`config.mk`:
```
export PLATFORM = ihp-sg13g2
export DESIGN_NAME = lfsr_dir_gen_flat
export DESIGN_NICKNAME = d
export VERILOG_FILES = /design/src/rtl/lfsr_dir_gen_if.sv /design/src/rtl/lfsr_dir_gen.sv /design/src/flat_wrapper.sv
export SDC_FILE = /design/constraint.sdc
export NUM_CORES = 1
export LEC_CHECK = 0
export BUFFER_PORTS_ARGS = -buffer_cell sg13g2_buf_2
export CELL_PAD_IN_SITES_DETAIL_PLACEMENT = 0
export CELL_PAD_IN_SITES_GLOBAL_PLACEMENT = 1
export CORE_MARGIN = 20
export CORE_UTILIZATION = 30
export DETAILED_ROUTE_END_ITERATION = 10
export PLACE_DENSITY = 0.55
export SYNTH_ARGS = -nofsm -noshare
export SYNTH_HDL_FRONTEND = slang
export SYNTH_SLANG_ARGS = --single-unit
```
`constraint.sdc`:
```
create_clock -name i_clock -period 1.18 [get_ports i_clock]
set_input_delay 0.236 -clock i_clock [delete_from_list [all_inputs] [get_ports i_clock]]
set_output_delay 0.236 -clock i_clock [all_outputs]
set_load 0.02 [all_outputs]
```
`src/rtl/lfsr_dir_gen_if.sv`:
```
// lfsr_dir_gen_if: seed/direction handshake bundle between BAS controller, generator and consumer
// master: drives load, seed, dir_ready; observes dir_valid, dir, sample_count, cycled
// slave : the generator side
interface lfsr_dir_gen_if #(
  parameter int WIDTH = 9,
  parameter int NCH   = 2,
  parameter int CNT_W = 16
);
  logic                 load;
  logic [NCH*WIDTH-1:0] seed;
  logic                 dir_valid;
  logic                 dir_ready;
  logic [NCH*WIDTH-1:0] dir;
  logic [CNT_W-1:0]     sample_count;
  logic [NCH-1:0]       cycled;
  modport master (output load, seed, dir_ready, input dir_valid, dir, sample_count, cycled);
  modport slave  (input load, seed, dir_ready, output dir_valid, dir, sample_count, cycled);
endinterface

```
`src/rtl/lfsr_dir_gen.sv`:
```
// lfsr_dir_gen: NCH-channel Fibonacci LFSR direction generator with valid/ready output
// i_clock, i_reset (sync, active-high); bus: lfsr_dir_gen_if.slave (load/seed in, dir handshake out,
// sample_count, sticky per-channel cycled). LFSR_DIR_SIGNED_EN: dir is state with MSB inverted.
module lfsr_dir_gen #(
  parameter int          WIDTH = 9,
  parameter int          NCH   = 2,
  parameter int unsigned TAPS  = 9'h110,
  parameter int          STEPS = 1,
  parameter int          CNT_W = 16
) (
  input logic           i_clock,
  input logic           i_reset,
  lfsr_dir_gen_if.slave bus
);
  localparam logic [WIDTH-1:0] TAP_M  = WIDTH'(TAPS);
  localparam logic [7:0]       STEP_N = (STEPS == 0) ? 8'd1 : 8'(STEPS);
  typedef enum logic [1:0] {UNSEEDED, VALID, STEP} state_t;
  state_t           r_state;
  logic [WIDTH-1:0] r_lfsr [NCH];
  logic [WIDTH-1:0] r_ref  [NCH];
  logic [WIDTH-1:0] w_next [NCH];
  logic [WIDTH-1:0] w_seed [NCH];
  logic [7:0]       r_left;
  logic [CNT_W-1:0] r_cnt;
  logic [NCH-1:0]   r_cycled;
  logic             r_valid;
  for (genvar g = 0; g < NCH; g++) begin : g_ch
    // all-zero is the lock-up state, so a zero seed becomes 1
    assign w_seed[g] = (bus.seed[g*WIDTH +: WIDTH] == '0) ? WIDTH'(1) : bus.seed[g*WIDTH +: WIDTH];
    assign w_next[g] = {r_lfsr[g][WIDTH-2:0], ^(r_lfsr[g] & TAP_M)};
`ifdef LFSR_DIR_SIGNED_EN
    assign bus.dir[g*WIDTH +: WIDTH] = {~r_lfsr[g][WIDTH-1], r_lfsr[g][WIDTH-2:0]};
`else
    assign bus.dir[g*WIDTH +: WIDTH] = r_lfsr[g];
`endif
  end
  assign bus.dir_valid    = r_valid;
  assign bus.sample_count = r_cnt;
  assign bus.cycled       = r_cycled;
  always_ff @(posedge i_clock) begin
    if (i_reset) begin
      r_state  <= UNSEEDED;
      r_left   <= '0;
      r_cnt    <= '0;
      r_cycled <= '0;
      r_valid  <= 1'b0;
      for (int i = 0; i < NCH; i++) begin
        r_lfsr[i] <= '0;
        r_ref[i]  <= '0;
      end
    end else if (bus.load) begin
      r_state  <= VALID;
      r_left   <= '0;
      r_cnt    <= '0;
      r_cycled <= '0;
      r_valid  <= 1'b1;
      for (int i = 0; i < NCH; i++) begin
        r_lfsr[i] <= w_seed[i];
        r_ref[i]  <= w_seed[i];
      end
    end else if (r_state == VALID && bus.dir_ready) begin
      r_state <= STEP;
      r_valid <= 1'b0;
      r_left  <= STEP_N;
      r_cnt   <= r_cnt + 1'b1;
    end else if (r_state == STEP) begin
      for (int i = 0; i < NCH; i++) begin
        r_lfsr[i] <= w_next[i];
        if (w_next[i] == r_ref[i]) r_cycled[i] <= 1'b1;
      end
      r_left <= r_left - 1'b1;
      if (r_left == 8'd1) begin
        r_state <= VALID;
        r_valid <= 1'b1;
      end
    end
  end
endmodule

```
`src/flat_wrapper.sv`:
```
// flat-port wrapper written by rule: the top's interface ports become plain ports
module lfsr_dir_gen_flat 
#(
  parameter int          WIDTH = 9,
  parameter int          NCH   = 2,
  parameter int unsigned TAPS  = 9'h110,
  parameter int          STEPS = 1,
  parameter int          CNT_W = 16
)
  (i_clock, i_reset, bus_load, bus_seed, bus_dir_ready, bus_dir_valid, bus_dir, bus_sample_count, bus_cycled);
  lfsr_dir_gen_if #(.WIDTH(WIDTH), .NCH(NCH), .CNT_W(CNT_W)) bus_i ();
  input logic i_clock;
  input logic i_reset;
  input wire logic [$bits(bus_i.load)-1:0] bus_load;
  input wire logic [$bits(bus_i.seed)-1:0] bus_seed;
  input wire logic [$bits(bus_i.dir_ready)-1:0] bus_dir_ready;
  output wire logic [$bits(bus_i.dir_valid)-1:0] bus_dir_valid;
  output wire logic [$bits(bus_i.dir)-1:0] bus_dir;
  output wire logic [$bits(bus_i.sample_count)-1:0] bus_sample_count;
  output wire logic [$bits(bus_i.cycled)-1:0] bus_cycled;
  assign bus_i.load = bus_load;
  assign bus_i.seed = bus_seed;
  assign bus_i.dir_ready = bus_dir_ready;
  assign bus_dir_valid = bus_i.dir_valid;
  assign bus_dir = bus_i.dir;
  assign bus_sample_count = bus_i.sample_count;
  assign bus_cycled = bus_i.cycled;
  lfsr_dir_gen #(.WIDTH(WIDTH), .NCH(NCH), .TAPS(TAPS), .STEPS(STEPS), .CNT_W(CNT_W)) u_core (.i_clock(i_clock), .i_reset(i_reset), .bus(bus_i));
endmodule
```
Yosys cells after proc, flatten, opt, wreduce, memory -nomap -nowiden
Memory sizes are Yosys's and may differ from the RTL's.
Cells that the tools add are included.

word-level totals
  bits in registers = 29
  RAM bits = 36
  memories = 2

operators by class
  $add $sub $neg = 2
  equal/unequal tests = 5
  muxes and demuxes = 28
  bitwise logic cells = 7
  reduce and logical (&&, ||, !) cells = 15

memories
  memory         words  width  rd ports  clocked after memory_dff  wr ports  RTL line            source
  u_core.r_lfsr  2      9      2         0                         2         lfsr_dir_gen.sv:19  logic [WIDTH-1:0] r_lfsr [NCH];
  u_core.r_ref   2      9      2         0                         2         lfsr_dir_gen.sv:20  logic [WIDTH-1:0] r_ref [NCH];

operators with widths
  cell                                                  count
  2-to-1 mux 9 bit                                      8
  equality test 9 bit                                   2
  logical NOT 9 bit                                     2
  parity 9 bit                                          2
  2-to-1 mux 1 bit                                      17
  adder 16 x 1 -> 16 bit (second input constant)        1
  equality test 8 x 1 -> 1 bit (second input constant)  1
  subtractor 8 x 1 -> 8 bit (second input constant)     1
  2-to-1 mux 2 bit                                      3
  bitwise OR 1 bit                                      6
  AND reduction 3 bit                                   2
  nonzero test 3 bit                                    2
  AND reduction 2 bit                                   2
  nonzero test 2 bit                                    2
  OR reduction 3 bit                                    1
  equality test 2 x 1 -> 1 bit (second input constant)  1
  equality test 2 bit (second input constant)           1
  OR reduction 2 bit                                    1
  logical AND 1 bit                                     1
  NOT 1 bit                                             1

Logic depth before layout (Yosys ltp)
Gate-level depths: netlist of run 1.

  depth in word-level cells = 7
  mapped depth = 6
  gate-level depth less buffers = 4

Least setup slack after synthesis of run 1
OpenSTA, ideal clock, no wires.

  path type = register -> register
  start = reg u_core.bus.dir_valid (netlist name)
  end = reg u_core.r_cnt[12], in the netlist u_core.bus.sample_count[12]
  setup time = 126 ps
  arrival time = 999 ps
  data required time = 1054 ps
  slack = 55 ps
  stages on the path, launching flop included = 7
  period minus slack after synthesis = 1125 ps
  cell sequence = dfrbpq_1 > nand3b_1 > buf_2 > or4_1 > buf_4 > or3_1 > a21oi_1

RTL lines
  what                  RTL line            source
  to (signal assigned)  lfsr_dir_gen.sv:65  r_cnt <= r_cnt + 1'b1;
  to (decl)             lfsr_dir_gen.sv:24  logic [CNT_W-1:0] r_cnt;

Worst setup path in the final report of run 1
  start = reg u_core.r_state[1]
  end = reg u_core.r_cnt[11], in the netlist u_core.bus.sample_count[11]

between the ends
  word-level cells in the longest chain between the ends = 2

RTL lines
  what                          RTL line            source
  from (decl)                   lfsr_dir_gen.sv:18  state_t r_state;
  from (signal assigned)        lfsr_dir_gen.sv:42  r_state <= UNSEEDED;
  from (signal assigned)        lfsr_dir_gen.sv:52  r_state <= VALID;
  from (signal assigned)        lfsr_dir_gen.sv:62  r_state <= STEP;
  equality test 2 x 1 -> 1 bit  lfsr_dir_gen.sv:61  end else if (r_state == VALID && bus.dir_ready) begin
  logical AND 1 bit             lfsr_dir_gen.sv:61

Every way passes these cells.
A chain may end at the register's enable or synchronous reset.

==> results of run 1 <==
report_power, final:
part | total, mW | internal (mW) | switching, mW
clock | 2.80 | 2.02 | 0.774
sequential | 3.07 | 3.03 | 0.0475
combinational | 0.340 | 0.156 | 0.184
total | 6.21 | 5.21 | 1.01
routing by layer:
metal   up-vias  share of wire  GRT usage
Metal1     1454              -          -
Metal2     1138           0.51      0.119
Metal3        7           0.49     0.0909
Metal4        0         0.0011          0
Metal5        -              0          0
layout make-up:
| cell class | instances | area, um2 |
|---|---|---|
| multi-input cells | 247 | 2630 |
| tie cells | 64 | 464 |
| inverters | 10 | 54.4 |
| fillers | 1215 | 11300 |
| clock buffers | 17 | 749 |
| repair buffers | 93 | 822 |
| flip-flops and latches | 64 | 3140 |
cells in the final DEF, fill, tap and decap left out, drive strengths merged:
cell type,instances
dfrbpq,64
xnor2,26
or2,6
nand3,5
nor4,14
tiehi,64
nor2b,3
and2,2
nor3,7
nor2,22
nand3b,3
nand2,23
xor2,9
nand4,6
nand2b,36
a21oi,44
a21o,1
and4,1
and3,1
or3,3
buf,110
or4,2
o21ai,14
mux2,19
inv,10
logic make-up (layout without fill, tap and decap cells):
group | count (synthesis) | after routing | share of synthesized area
other | 1 | 64 | 0.00122
AOI/OAI and AO/OA | 59 | 59 | 0.0902
muxes | 19 | 19 | 0.0577
xor gates and xnor gates | 35 | 35 | 0.0851
and+or+nand+nor | 134 | 134 | 0.205
DFF | 64 | 64 | 0.525
buffers and inverters | 28 | 120 | 0.0352
final timing paths:
path | cells after the start | end | start
setup / recovery | 4 | u_core.bus.sample_count[11] | u_core.r_state[1]
hold / removal | 3 | u_core.r_lfsr[0][6] | bus_seed[6]
setup reg to reg | 4 | u_core.bus.sample_count[11] | u_core.r_state[1]
hold reg to reg | 2 | u_core.bus.cycled[1] | u_core.bus.cycled[1]
worst min-delay path, stage by stage:
cell and delay (ns):
sg13g2_buf_2 0.07, sg13g2_nand2_1 0.05, sg13g2_a21oi_1 0.05
repair_timing:
action / CTS / global route
setup buffers: 0 / 0
endpoints found under the setup margin: 0 / 7
resized for setup: 0 / 2
sequential cells by signal, summed over array words and instances, names as in the netlist:
register,cells
u_core.r_left,8
u_core.bus.sample_count,16
u_core.r_lfsr,18
u_core.r_ref,18
u_core.bus.dir_valid,1
u_core.r_state,1
u_core.bus.cycled,2
through the flow:
stage                     worst slack [ns]  power, mW
after floorplan                     0.0548       3.31
after global placement            -0.00324       3.44
after detailed placement           0.00864       3.44
after CTS                           0.0397       6.28
after global routing                0.0146       6.43
final                                0.111       6.21
==> summary.txt, run 1 <==
STATUS
--------------------------------------------------------------------------------------------------------
Status                                                                                      finished with violations
Violated checks                                                                             max-fanout violations

TIMING
--------------------------------------------------------------------------------------------------------
Final setup vio count                                                                                  0
Max Clock Skew                                                                                0.00298 ns
Headroom to the max-slew limit                                                                     0.899
Number of endpoints with negative hold slack in the final report                                       0
Total negative slack                                                                                0 ns
Final max-slew violation count                                                                         0
Number of max-fanout violations in the final report                                                    1
Setup repair after global routing missed its margin                                                false
Highest clock rate                                                                             0.936 GHz
Slew at the pin with the worst max-slew slack                                                   0.253 ns
Period utilisation layout                                                                          0.906
Final hold slack                                                                                0.152 ns
Final Critical Period                                                                            1.07 ns

CLOCK TREE
--------------------------------------------------------------------------------------------------------
TritonCTS clock tree                                                                                done
Number of buffers added by the clock tree synthesis step                                              17
Number of hold-repair buffers added at the cts stage                                                   0
Maximum level of the CTS H-tree                                                                        4
Post-CTS clock slew at the launch and capture registers of the worst setup and hold paths        0.03 ns
Max clock buf depth                                                                                    2
Clock network latency to the later pin of the worst-skew pair                                    0.29 ns
Clock root buffer                                                                           sg13g2_buf_8
Clk sinks                                                                                             64

SYNTHESIS
--------------------------------------------------------------------------------------------------------
Yosys warnings                                                                                         1
Post-synthesis register bit count                                                                     64
Share of Yosys cell area claimed by the top area cell type                                         0.525
Dominant register cell in the synthesized netlist                                           sg13g2_dfrbpq_1
Cell area after technology mapping                                                              5970 um2
Synthesized area divided by synthesized cell count                                              17.6 um2
Part of the Yosys area used for sequential elements                                                0.525
Cell types with the highest counts after synthesis                                          sg13g2_dfrbpq_1 (64), sg13g2_a21oi_1 (44), sg13g2_nand2b_1 (36)
Instance count of the mapped netlist                                                                 340
Cell with the most instances after synthesis                                                sg13g2_dfrbpq_1
Library cell with the largest summed area after synthesis                                   sg13g2_dfrbpq_1
Library cells used by synthesis                                                                       29
Top cells by area in the synthesized netlist                                                sg13g2_dfrbpq_1 (53%), sg13g2_a21oi_1 (6.7%), sg13g2_xnor2_1 (6.3%)

FINISH
--------------------------------------------------------------------------------------------------------
Final core utilization                                                                             0.410
Filler-free cell count of the finished design                                                        495
Final #Nets                                                                                          519
Relative area change from synthesis to final layout                                                31.5%
Post-route design area                                                                          7850 um2
Fraction of layout instances using a drive strength above 1                                        0.172
Final antenna diode count                                                                              0

PLACED DESIGN
--------------------------------------------------------------------------------------------------------
Post-Place Cells                                                                                     478
Post-Place Cell Area                                                                            7090 um2
Quantity of I/O buffers inserted on ports                                                             58
Sum of net half-perimeters after detailed placement                                              9.22 mm
Weighted congestion at the end of routability-driven global placement                              0.531

FLOORPLANNING
--------------------------------------------------------------------------------------------------------
Num rows                                                                                              36
Starting density of the core                                                                       0.312
Well Taps                                                                                              0
Top-Level Pins                                                                                        59
Die width                                                                                         181 um
Die span in y                                                                                     181 um
Total core area                                                                               19,100 um2
Die Outline Area                                                                              32,800 um2

GLOBAL ROUTE
--------------------------------------------------------------------------------------------------------
All-layer global routing usage                                                                    0.0518
Number of antenna violations at the first check in global routing                                      0
Remaining global-route overflow                                                                        0
Largest net degree at the start of global routing                                                     17
Vias in the first global route                                                                     2,952
Global-route wire length before repair                                                           19.0 mm

CRITICAL PATH
--------------------------------------------------------------------------------------------------------
Critical Setup Path Class                                                                   flip-flop to flip-flop
Worst-path fanout max                                                                                  8
Required time at the endpoint of the critical path                                               1.34 ns
Ordered list of cells on the worst path                                                     nand3b_1 -> or4_1 -> or3_1 -> a21oi_1
Worst path slowest cell                                                                     sg13g2_or4_1
Top Family by Delay on Critical Path                                                        simple AND/OR/NAND/NOR gates
Category of the worst setup path capture point                                                 flip-flop
Data arrival at the endpoint of the critical path                                                1.23 ns
Buffer and inverter count on the worst path                                                            0
Max stage delay on crit path                                                                     0.33 ns
Worst-case register-to-register setup slack                                                      0.11 ns
Kind of launch point of the worst setup path                                                   flip-flop

ROUTE
--------------------------------------------------------------------------------------------------------
Routed Metal2 length                                                                             5.99 mm
Wire length on Metal3                                                                            5.68 mm
Routed wire length per instance                                                                  23.6 um
Initial drt markers                                                                                   50
Sum of Metal4 wire segment lengths after detailed routing                                          13 um
Count of TritonRoute iterations in the first routing pass                                              4
Vias post-DR                                                                                       2,599
Number of design rule violations left after detail routing                                             0
Total detailed-routing wirelength                                                                11.7 mm
Post-DR vias/cell                                                                                   5.25
Post-route antenna net violation count                                                                 0

POWER AND IR DROP
--------------------------------------------------------------------------------------------------------
Max IR drop VDD                                                                                  4780 uV
Lkg Pwr                                                                                           742 nW
PD cells                                                                                      791 nW/um2

HOLD PATH
--------------------------------------------------------------------------------------------------------
Worst Hold Class                                                                            input pin to flip-flop

FLOW RUN
--------------------------------------------------------------------------------------------------------
Number of maximum-capacitance constraint violations                                                    0

Power figures use the tool's default switching activity.
==> run 2: changes to the inputs <==
- ABC_AREA: unset -> 1
- CORE_UTILIZATION: 30 -> 40
- PLACE_DENSITY: 0.55 -> 0.73
==> run 2 against run 1 <==
The flow finishes with violations (max-fanout violations, negative setup slack). Synthesized area decreased by 9.2%. Cell area decreased by 6.5%. Combinational power decreased by 6%. Routed wire length decreased by 8.4%. Register-to-register slack got worse by 0.31 ns. First-iteration DRC count increased by 120%. Die area decreased by 25%. Highest routed layer unchanged. Via count increased by 2.7%. Clock-buffer cell count increased by 15. Worst hold slack got worse by 0.052 ns.
==> summary.txt, run 2 <==
ROUTE
--------------------------------------------------------------------------------------------------------
Post-route antenna net violation count                                                                 0   unchanged
Routed wire length per instance                                                                  19.9 um   was 23.6 um
Post-DR vias/cell                                                                                   4.95   was 5.25
Initial drt markers                                                                                  109   was 50
Count of TritonRoute iterations in the first routing pass                                              4   unchanged
Vias post-DR                                                                                       2,670   was 2,599
Number of design rule violations left after detail routing                                             0   unchanged
Total detailed-routing wirelength                                                                10.7 mm   was 11.7 mm

GLOBAL ROUTE
--------------------------------------------------------------------------------------------------------
Remaining global-route overflow                                                                        0   unchanged
Vias in the first global route                                                                     2,840   was 2,952
Largest net degree at the start of global routing                                                     17   unchanged
Number of antenna violations at the first check in global routing                                      0   unchanged
Global-route wire length before repair                                                           16.9 mm   was 19.0 mm
All-layer global routing usage                                                                    0.0619   was 0.0518

FINISH
--------------------------------------------------------------------------------------------------------
Final antenna diode count                                                                              0   unchanged
Most common cell after layout, fill and taps aside                                          sg13g2_buf_2
Final #Nets                                                                                          548   was 519
Post-route design area                                                                          7340 um2   was 7850 um2
Relative area change from synthesis to final layout                                                35.5%   was 31.5%
Fraction of layout instances using a drive strength above 1                                        0.204   was 0.172
Top library cells by usage in the layout, fill and taps aside                               sg13g2_buf_2 (70), sg13g2_tiehi (64), sg13g2_dfrbpq_1 (63)   was sg13g2_dfrbpq_1 (64), sg13g2_tiehi (64), sg13g2_buf_2 (63)

SYNTHESIS
--------------------------------------------------------------------------------------------------------
Cell with the most instances after synthesis                                                sg13g2_dfrbpq_1   unchanged
Library cells used by synthesis                                                                       25   was 29
Cell area after technology mapping                                                              5420 um2   was 5970 um2
Synthesized area divided by synthesized cell count                                              15.9 um2   was 17.6 um2
Library cell with the largest summed area after synthesis                                   sg13g2_dfrbpq_1   unchanged
Top cells by area in the synthesized netlist                                                sg13g2_dfrbpq_1 (58%), sg13g2_nand2_1 (7.9%), sg13g2_inv_1 (5.0%)   was sg13g2_dfrbpq_1 (53%), sg13g2_a21oi_1 (6.7%), sg13g2_xnor2_1 (6.3%)
Part of the Yosys area used for sequential elements                                                0.579   was 0.525
Cell types with the highest counts after synthesis                                          sg13g2_dfrbpq_1 (64), sg13g2_nand2_1 (59), sg13g2_inv_1 (50)   was sg13g2_dfrbpq_1 (64), sg13g2_a21oi_1 (44), sg13g2_nand2b_1 (36)
Yosys warnings                                                                                         1   unchanged
Post-synthesis register bit count                                                                     64   unchanged
Instance count of the mapped netlist                                                                 341   was 340
Dominant register cell in the synthesized netlist                                           sg13g2_dfrbpq_1   unchanged
Share of Yosys cell area claimed by the top area cell type                                         0.579   was 0.525

CRITICAL PATH
--------------------------------------------------------------------------------------------------------
Worst path slowest cell                                                                     sg13g2_dfrbpq_1   was sg13g2_or4_1
Worst setup path startpoint                                                                 u_core.r_state[1]   unchanged
Top Family by Delay on Critical Path                                                        simple AND/OR/NAND/NOR gates   unchanged
Ordered list of cells on the worst path                                                     inv_2 -> nand3_1 -> nor2_2 -> nand4_1 -> nor3_2 -> nand3_1 -> buf_1 -> nor3_2 -> buf_1 -> o21ai_1 -> nor2b_1   was nand3b_1 -> or4_1 -> or3_1 -> a21oi_1
Category of the worst setup path capture point                                                 flip-flop   unchanged
Required time at the endpoint of the critical path                                               1.39 ns   was 1.34 ns
Total number of cells along the worst setup path                                                      11   was 4
Critical Setup Path Class                                                                   flip-flop to flip-flop   unchanged
Kind of launch point of the worst setup path                                                   flip-flop   unchanged
Worst-path fanout max                                                                                  4   was 8
Endpoint of the most critical setup path                                                    u_core.bus.sample_count[14]   was u_core.bus.sample_count[11]
Data arrival at the endpoint of the critical path                                                1.58 ns   was 1.23 ns
Buffer and inverter count on the worst path                                                            3   was 0
Worst R2R End                                                                               u_core.bus.sample_count[14]   was u_core.bus.sample_count[11]
Reg-to-Reg Start                                                                            u_core.r_state[1]   unchanged
Max stage delay on crit path                                                                     0.18 ns   was 0.33 ns
Count of cells along the worst register-to-register path                                              11   was 4
Worst-case register-to-register setup slack                                                     -0.19 ns   was 0.11 ns

TIMING
--------------------------------------------------------------------------------------------------------
Final setup vio count                                                                                  5   was 0
Final max-slew violation count                                                                         0   unchanged
Max Clock Skew                                                                                0.00793 ns   was 0.00298 ns
Highest clock rate                                                                             0.728 GHz   was 0.936 GHz
Slew at the pin with the worst max-slew slack                                                   0.189 ns   was 0.253 ns
Final setup slack of the worst path                                                            -0.194 ns   was 0.111 ns
Number of endpoints with negative hold slack in the final report                                       0   unchanged
Final Critical Period                                                                            1.37 ns   was 1.07 ns
Period utilisation layout                                                                           1.16   was 0.906
Number of max-fanout violations in the final report                                                    1   unchanged
Headroom to the max-slew limit                                                                     0.925   was 0.899
Setup repair after global routing missed its margin                                                 true   was false
Final hold slack                                                                                0.100 ns   was 0.152 ns

STATUS
--------------------------------------------------------------------------------------------------------
Status                                                                                      finished with violations   unchanged
Violated checks                                                                             max-fanout violations, negative setup slack   was max-fanout violations

POWER AND IR DROP
--------------------------------------------------------------------------------------------------------
PD cells                                                                                      708 nW/um2   was 791 nW/um2
Max IR drop VDD                                                                                16,300 uV   was 4780 uV
Lkg Pwr                                                                                           391 nW   was 742 nW

PLACED DESIGN
--------------------------------------------------------------------------------------------------------
Post-Place Cell Area                                                                            6710 um2   was 7090 um2
Sum of net half-perimeters after detailed placement                                              8.43 mm   was 9.22 mm
Weighted congestion at the end of routability-driven global placement                              0.525   was 0.531
Quantity of I/O buffers inserted on ports                                                             58   unchanged

CLOCK TREE
--------------------------------------------------------------------------------------------------------
Maximum level of the CTS H-tree                                                                        4   unchanged
Number of hold-repair buffers added at the cts stage                                                   0   unchanged
Clk sinks                                                                                             64   unchanged
TritonCTS clock tree                                                                                done   unchanged
Max clock buf depth                                                                                    2   unchanged
Number of buffers added by the clock tree synthesis step                                              17   unchanged
Clock network latency to the later pin of the worst-skew pair                                    0.33 ns   was 0.29 ns
Post-CTS clock slew at the launch and capture registers of the worst setup and hold paths        0.03 ns   about the same
Clock root buffer                                                                           sg13g2_buf_4   was sg13g2_buf_8

FLOORPLANNING
--------------------------------------------------------------------------------------------------------
Total core area                                                                               13,200 um2   was 19,100 um2
Die Outline Area                                                                              24,500 um2   was 32,800 um2
Starting density of the core                                                                       0.411   was 0.312
Num rows                                                                                              30   was 36
Well Taps                                                                                              0   unchanged
Die width                                                                                         156 um   was 181 um
Top-Level Pins                                                                                        59   unchanged
Die span in y                                                                                     156 um   was 181 um

HOLD PATH
--------------------------------------------------------------------------------------------------------
Worst hold start                                                                             bus_seed[5]   was bus_seed[6]
Worst Hold Class                                                                            input pin to flip-flop   unchanged

FLOW RUN
--------------------------------------------------------------------------------------------------------
Number of maximum-capacitance constraint violations                                                    0   unchanged

==> run 2: kinds of logic after synthesis <==
| group | Yosys count | synth area share |
|---|---|---|
| xor gates and xnor gates | 9 | 0.0241 |
| and+or+nand+nor | 148 | 0.228 |
| DFF | 64 | 0.579 |
| buffers and inverters | 59 | 0.0623 |
| other | 1 | 0.00134 |
| AOI/OAI and AO/OA | 60 | 0.105 |
==> run 2: routing by layer <==
metal,part of all wire,track usage,wire length [um],vias up
Metal1,-,-,-,1492
Metal5,0,0,0,-
Metal2,0.53,0.147,5710,1160
Metal3,0.46,0.105,4950,18
Metal4,0.0039,0,42,0
==> run 2: worst min path at each step <==
stage                                       to  slack (ns)  cells past startpoint
final                       u_core.r_ref[0][5]         0.1                      3
after global routing        u_core.r_ref[0][2]        0.08                      3
after CTS                   u_core.r_ref[0][5]        0.09                      3
after detailed placement  u_core.bus.cycled[1]        0.29                      2
after global placement    u_core.bus.cycled[1]        0.29                      2
after floorplan               u_core.r_left[4]        0.28                      2
==> run 2: metrics by stage <==
step	power, mW	std cells	utilization	TNS [ns]	setup WS (ns)
after floorplan	3.28	404	-	-0.965	-0.262
after global placement	3.43	501	0.510	-0.906	-0.199
after detailed placement	3.43	501	0.510	-1.07	-0.238
after CTS	5.24	534	0.548	-0.600	-0.153
after global routing	5.39	539	0.558	-1.39	-0.325
final	5.20	539	0.558	-0.672	-0.194
==> run 2: report_power, final <==
group	switching [mW]	internal (mW)	total, mW
clock network	0.633	1.16	1.79
logic	0.200	0.121	0.321
registers	0.0477	3.04	3.09
total	0.880	4.32	5.20
==> run 2: cell type report <==
type	instances	area [um2]
inverter	51	285
sequential	64	3140
clock buffer	32	501
fill	786	5830
timing repair buffer	111	949
multi-input combinational	217	2010
tie	64	464
==> run 2: worst register-to-register path, stage delays in order, from the launching register on <==
cell,delay (ns)
sg13g2_dfrbpq_1,0.18
sg13g2_inv_2,0.03
sg13g2_nand3_1,0.11
sg13g2_nor2_2,0.08
sg13g2_nand4_1,0.15
sg13g2_nor3_2,0.11
sg13g2_nand3_1,0.13
sg13g2_buf_1,0.10
sg13g2_nor3_2,0.14
sg13g2_buf_1,0.11
sg13g2_o21ai_1,0.06
sg13g2_nor2b_1,0.05
==> run 2: what timing repair did <==
item                                   in CTS  in global routing
pin swaps                                   0                  4
setup endpoints to repair                   5                 26
resized for setup                           0                 21
setup buffers                               1                  6
endpoints found under the hold margin       0                  0
==> run 3: changes to the inputs <==
--- a/config.mk
+++ b/config.mk
@@ -11,3 +11,3 @@
 export CELL_PAD_IN_SITES_GLOBAL_PLACEMENT = 1
-export CORE_MARGIN = 20
+export CORE_MARGIN = 35
 export CORE_UTILIZATION = 40
@@ -15,2 +15,3 @@
 export PLACE_DENSITY = 0.73
+export SETUP_SLACK_MARGIN = 0.15
 export SYNTH_ARGS = -nofsm -noshare
==> constraint.sdc (replaced) <==
create_clock -name i_clock -period 1.18 [get_ports i_clock]
set_input_delay 0 -clock i_clock [delete_from_list [all_inputs] [get_ports i_clock]]
set_output_delay 0 -clock i_clock [all_outputs]
set_load 0.02 [all_outputs]
==> run 3 against run 2 <==
The flow still finishes with violations (max-fanout violations, negative setup slack). Worst hold slack improved by 0.036 ns. Critical path depth shrank 1. Combinational power increased by 14%. Critical endpoint unchanged. Largest cell class unchanged. Highest routed layer unchanged.
==> summary.txt, run 3 (synthesized netlist as in run 2, its figures left out) <==
TIMING
--------------------------------------------------------------------------------------------------------
Number of endpoints with negative hold slack in the final report                                       0   unchanged
Final max-slew violation count                                                                         0   unchanged
Max Clock Skew                                                                                0.00527 ns   was 0.00793 ns
Highest clock rate                                                                             0.746 GHz   was 0.728 GHz
Setup repair after global routing missed its margin                                                 true   unchanged
Headroom to the max-slew limit                                                                     0.909   was 0.925
Final hold slack                                                                                0.136 ns   was 0.100 ns
Total negative slack                                                                           -0.674 ns   was -0.672 ns
Final Critical Period                                                                            1.34 ns   was 1.37 ns
Number of max-fanout violations in the final report                                                    1   unchanged
Period utilisation layout                                                                           1.14   was 1.16
Slew at the pin with the worst max-slew slack                                                   0.229 ns   was 0.189 ns
Final setup slack of the worst path                                                            -0.161 ns   was -0.194 ns
Final setup vio count                                                                                  5   unchanged

FLOORPLANNING
--------------------------------------------------------------------------------------------------------
Top-Level Pins                                                                                        59   unchanged
Die span in y                                                                                     186 um   was 156 um
Die Outline Area                                                                              34,700 um2   was 24,500 um2
Die width                                                                                         186 um   was 156 um
Well Taps                                                                                              0   unchanged
Starting density of the core                                                                       0.411   unchanged
Num rows                                                                                              30   unchanged
Total core area                                                                               13,200 um2   unchanged

PLACED DESIGN
--------------------------------------------------------------------------------------------------------
Sum of net half-perimeters after detailed placement                                              9.28 mm   was 8.43 mm
Weighted congestion at the end of routability-driven global placement                              0.523   was 0.525
Quantity of I/O buffers inserted on ports                                                             58   unchanged
Worst slack, placed                                                                            -0.177 ns   was -0.238 ns

STATUS
--------------------------------------------------------------------------------------------------------
Violated checks                                                                             max-fanout violations, negative setup slack   unchanged
Status                                                                                      finished with violations   unchanged

CRITICAL PATH
--------------------------------------------------------------------------------------------------------
Worst-path fanout max                                                                                  4   unchanged
Data arrival at the endpoint of the critical path                                                1.56 ns   was 1.58 ns
Count of cells along the worst register-to-register path                                              10   was 11
Required time at the endpoint of the critical path                                               1.40 ns   was 1.39 ns
Category of the worst setup path capture point                                                 flip-flop   unchanged
Critical Setup Path Class                                                                   flip-flop to flip-flop   unchanged
Kind of launch point of the worst setup path                                                   flip-flop   unchanged
Worst-case register-to-register setup slack                                                     -0.16 ns   was -0.19 ns
Ordered list of cells on the worst path                                                     inv_2 -> nand3_1 -> nor2_2 -> nand4_1 -> nor3_2 -> nand3_1 -> nor3_2 -> buf_1 -> o21ai_1 -> nor2b_1   was inv_2 -> nand3_1 -> nor2_2 -> nand4_1 -> nor3_2 -> nand3_1 -> buf_1 -> nor3_2 -> buf_1 -> o21ai_1 -> nor2b_1
Worst setup path startpoint                                                                 u_core.r_state[1]   unchanged
Worst R2R End                                                                               u_core.bus.sample_count[14]   unchanged
Buffer and inverter count on the worst path                                                            2   was 3
Top Family by Delay on Critical Path                                                        simple AND/OR/NAND/NOR gates   unchanged
Worst path slowest cell                                                                     sg13g2_nor3_2   was sg13g2_dfrbpq_1
Reg-to-Reg Start                                                                            u_core.r_state[1]   unchanged
Max stage delay on crit path                                                                     0.19 ns   was 0.18 ns

ROUTE
--------------------------------------------------------------------------------------------------------
Count of TritonRoute iterations in the first routing pass                                              4   unchanged
Post-route antenna net violation count                                                                 0   unchanged
Total detailed-routing wirelength                                                                12.4 mm   was 10.7 mm
Initial drt markers                                                                                  121   was 109
Sum of Metal4 wire segment lengths after detailed routing                                         162 um   was 42 um
Wire length on Metal3                                                                            5.49 mm   was 4.95 mm
Routed wire length per instance                                                                  22.1 um   was 19.9 um
Post-DR vias/cell                                                                                   5.00   was 4.95
Vias post-DR                                                                                       2,811   was 2,670
Max Used Layer                                                                                    Metal4   unchanged
Number of design rule violations left after detail routing                                             0   unchanged
Routed Metal2 length                                                                             6.76 mm   was 5.71 mm

FINISH
--------------------------------------------------------------------------------------------------------
Most common cell after layout, fill and taps aside                                          sg13g2_buf_2   unchanged
Top library cells by usage in the layout, fill and taps aside                               sg13g2_buf_2 (67), sg13g2_tiehi (64), sg13g2_dfrbpq_1 (63)   was sg13g2_buf_2 (70), sg13g2_tiehi (64), sg13g2_dfrbpq_1 (63)
Final #Nets                                                                                          571   was 548
Fraction of layout instances using a drive strength above 1                                        0.219   was 0.204
Relative area change from synthesis to final layout                                                43.4%   was 35.5%
Final antenna diode count                                                                              0   unchanged
Number of filler instances in the final layout                                                       755   was 786

CLOCK TREE
--------------------------------------------------------------------------------------------------------
Post-CTS clock slew at the launch and capture registers of the worst setup and hold paths        0.03 ns   about the same
Clock root buffer                                                                           sg13g2_buf_4   unchanged
Max clock buf depth                                                                                    2   unchanged
Clock network latency to the later pin of the worst-skew pair                                    0.34 ns   was 0.33 ns
Maximum level of the CTS H-tree                                                                        4   unchanged
TritonCTS clock tree                                                                                done   unchanged
Number of buffers added by the clock tree synthesis step                                              17   unchanged
Clk sinks                                                                                             64   unchanged

POWER AND IR DROP
--------------------------------------------------------------------------------------------------------
Total power draw                                                                                 5.27 mW   was 5.20 mW
PD cells                                                                                      678 nW/um2   was 708 nW/um2
Max IR drop VDD                                                                                11,600 uV   was 16,300 uV
Lkg Pwr                                                                                           374 nW   was 391 nW

GLOBAL ROUTE
--------------------------------------------------------------------------------------------------------
All-layer global routing usage                                                                    0.0490   was 0.0619
Vias in the first global route                                                                     2,858   was 2,840
Remaining global-route overflow                                                                        0   unchanged
Global-route wire length before repair                                                           18.6 mm   was 16.9 mm
Number of antenna violations at the first check in global routing                                      0   unchanged
Largest net degree at the start of global routing                                                     17   unchanged

HOLD PATH
--------------------------------------------------------------------------------------------------------
Number of instances on the worst hold path                                                             8   was 3
Worst Hold Endpoint                                                                         u_core.bus.sample_count[9]   was u_core.r_ref[0][5]
Worst Hold Class                                                                            input pin to flip-flop   unchanged
Worst hold start                                                                            bus_dir_ready   was bus_seed[5]

FLOW RUN
--------------------------------------------------------------------------------------------------------
Number of maximum-capacitance constraint violations                                                    0   unchanged

-- run 3: cell types whose count changed in the layout (fill, tap and decap cells not counted), sizes merged --
cell	before	now
buf	143	146
dlygate4sd3	0	20
-- run 3: worst max-delay path by stage --
stage	end	slack, ns	cells past startpoint
after detailed placement	u_core.bus.sample_count[15]	-0.18	10
after floorplan	u_core.bus.sample_count[15]	-0.29	9
final	u_core.bus.sample_count[14]	-0.16	10
after global placement	u_core.bus.sample_count[15]	-0.14	10
after CTS	u_core.bus.sample_count[12]	-0.13	11
after global routing	u_core.bus.sample_count[14]	-0.38	10
-- run 3: power breakdown --
| part | switching (mW) | internal, mW | total [mW] |
|---|---|---|---|
| Combinational | 0.211 | 0.155 | 0.366 |
| Clock | 0.650 | 1.16 | 1.81 |
| Sequential | 0.0485 | 3.04 | 3.09 |
| Total | 0.909 | 4.36 | 5.27 |
-- run 3: final cells by class --
class / instances / area (um2) / area share
flip-flops and latches: 64 / 3140 / 0.404
multi-input cells: 217 / 2050 / 0.264
tie cells: 64 / 464 / 0.0598
inverters: 51 / 298 / 0.0383
clock buffers: 32 / 501 / 0.0645
repair buffers: 134 / 1320 / 0.169
-- run 3: layer usage --
layer	up-vias	global-route usage
Metal1	1535	-
Metal2	1227	0.125
Metal3	49	0.0762
Metal4	0	0.000384
Metal5	-	0
-- run 3: timing repair --
action | in CTS | in global routing
gates resized for setup | 16 | 28
pin swaps | 12 | 8
setup endpoints to repair | 22 | 41
setup buffers | 6 | 10
hold buffers | 20 | 0
endpoints found under the hold margin | 37 | 0
-- run 3: through the flow --
| stage | std cells | cell area (um2) | util |
|---|---|---|---|
| 3_5_place_dp | 494 | 6640 | 0.504 |
| 5_1_grt | 562 | 7770 | 0.590 |
| 4_1_cts | 552 | 7590 | 0.576 |
| 3_3_place_gp | 494 | 6640 | 0.504 |
| 2_1_floorplan | 404 | 5880 | - |
| 6_report | 562 | 7770 | 0.590 |
-- run 3: worst min-delay path, stage by stage --
cell and delay (ns):
sg13g2_buf_2 0.06, sg13g2_nand3_1 0.06, sg13g2_nor2_2 0.04, sg13g2_nand4_1 0.06
sg13g2_nor3_2 0.04, sg13g2_buf_1 0.08, sg13g2_nor2_1 0.06, sg13g2_nor3_1 0.04
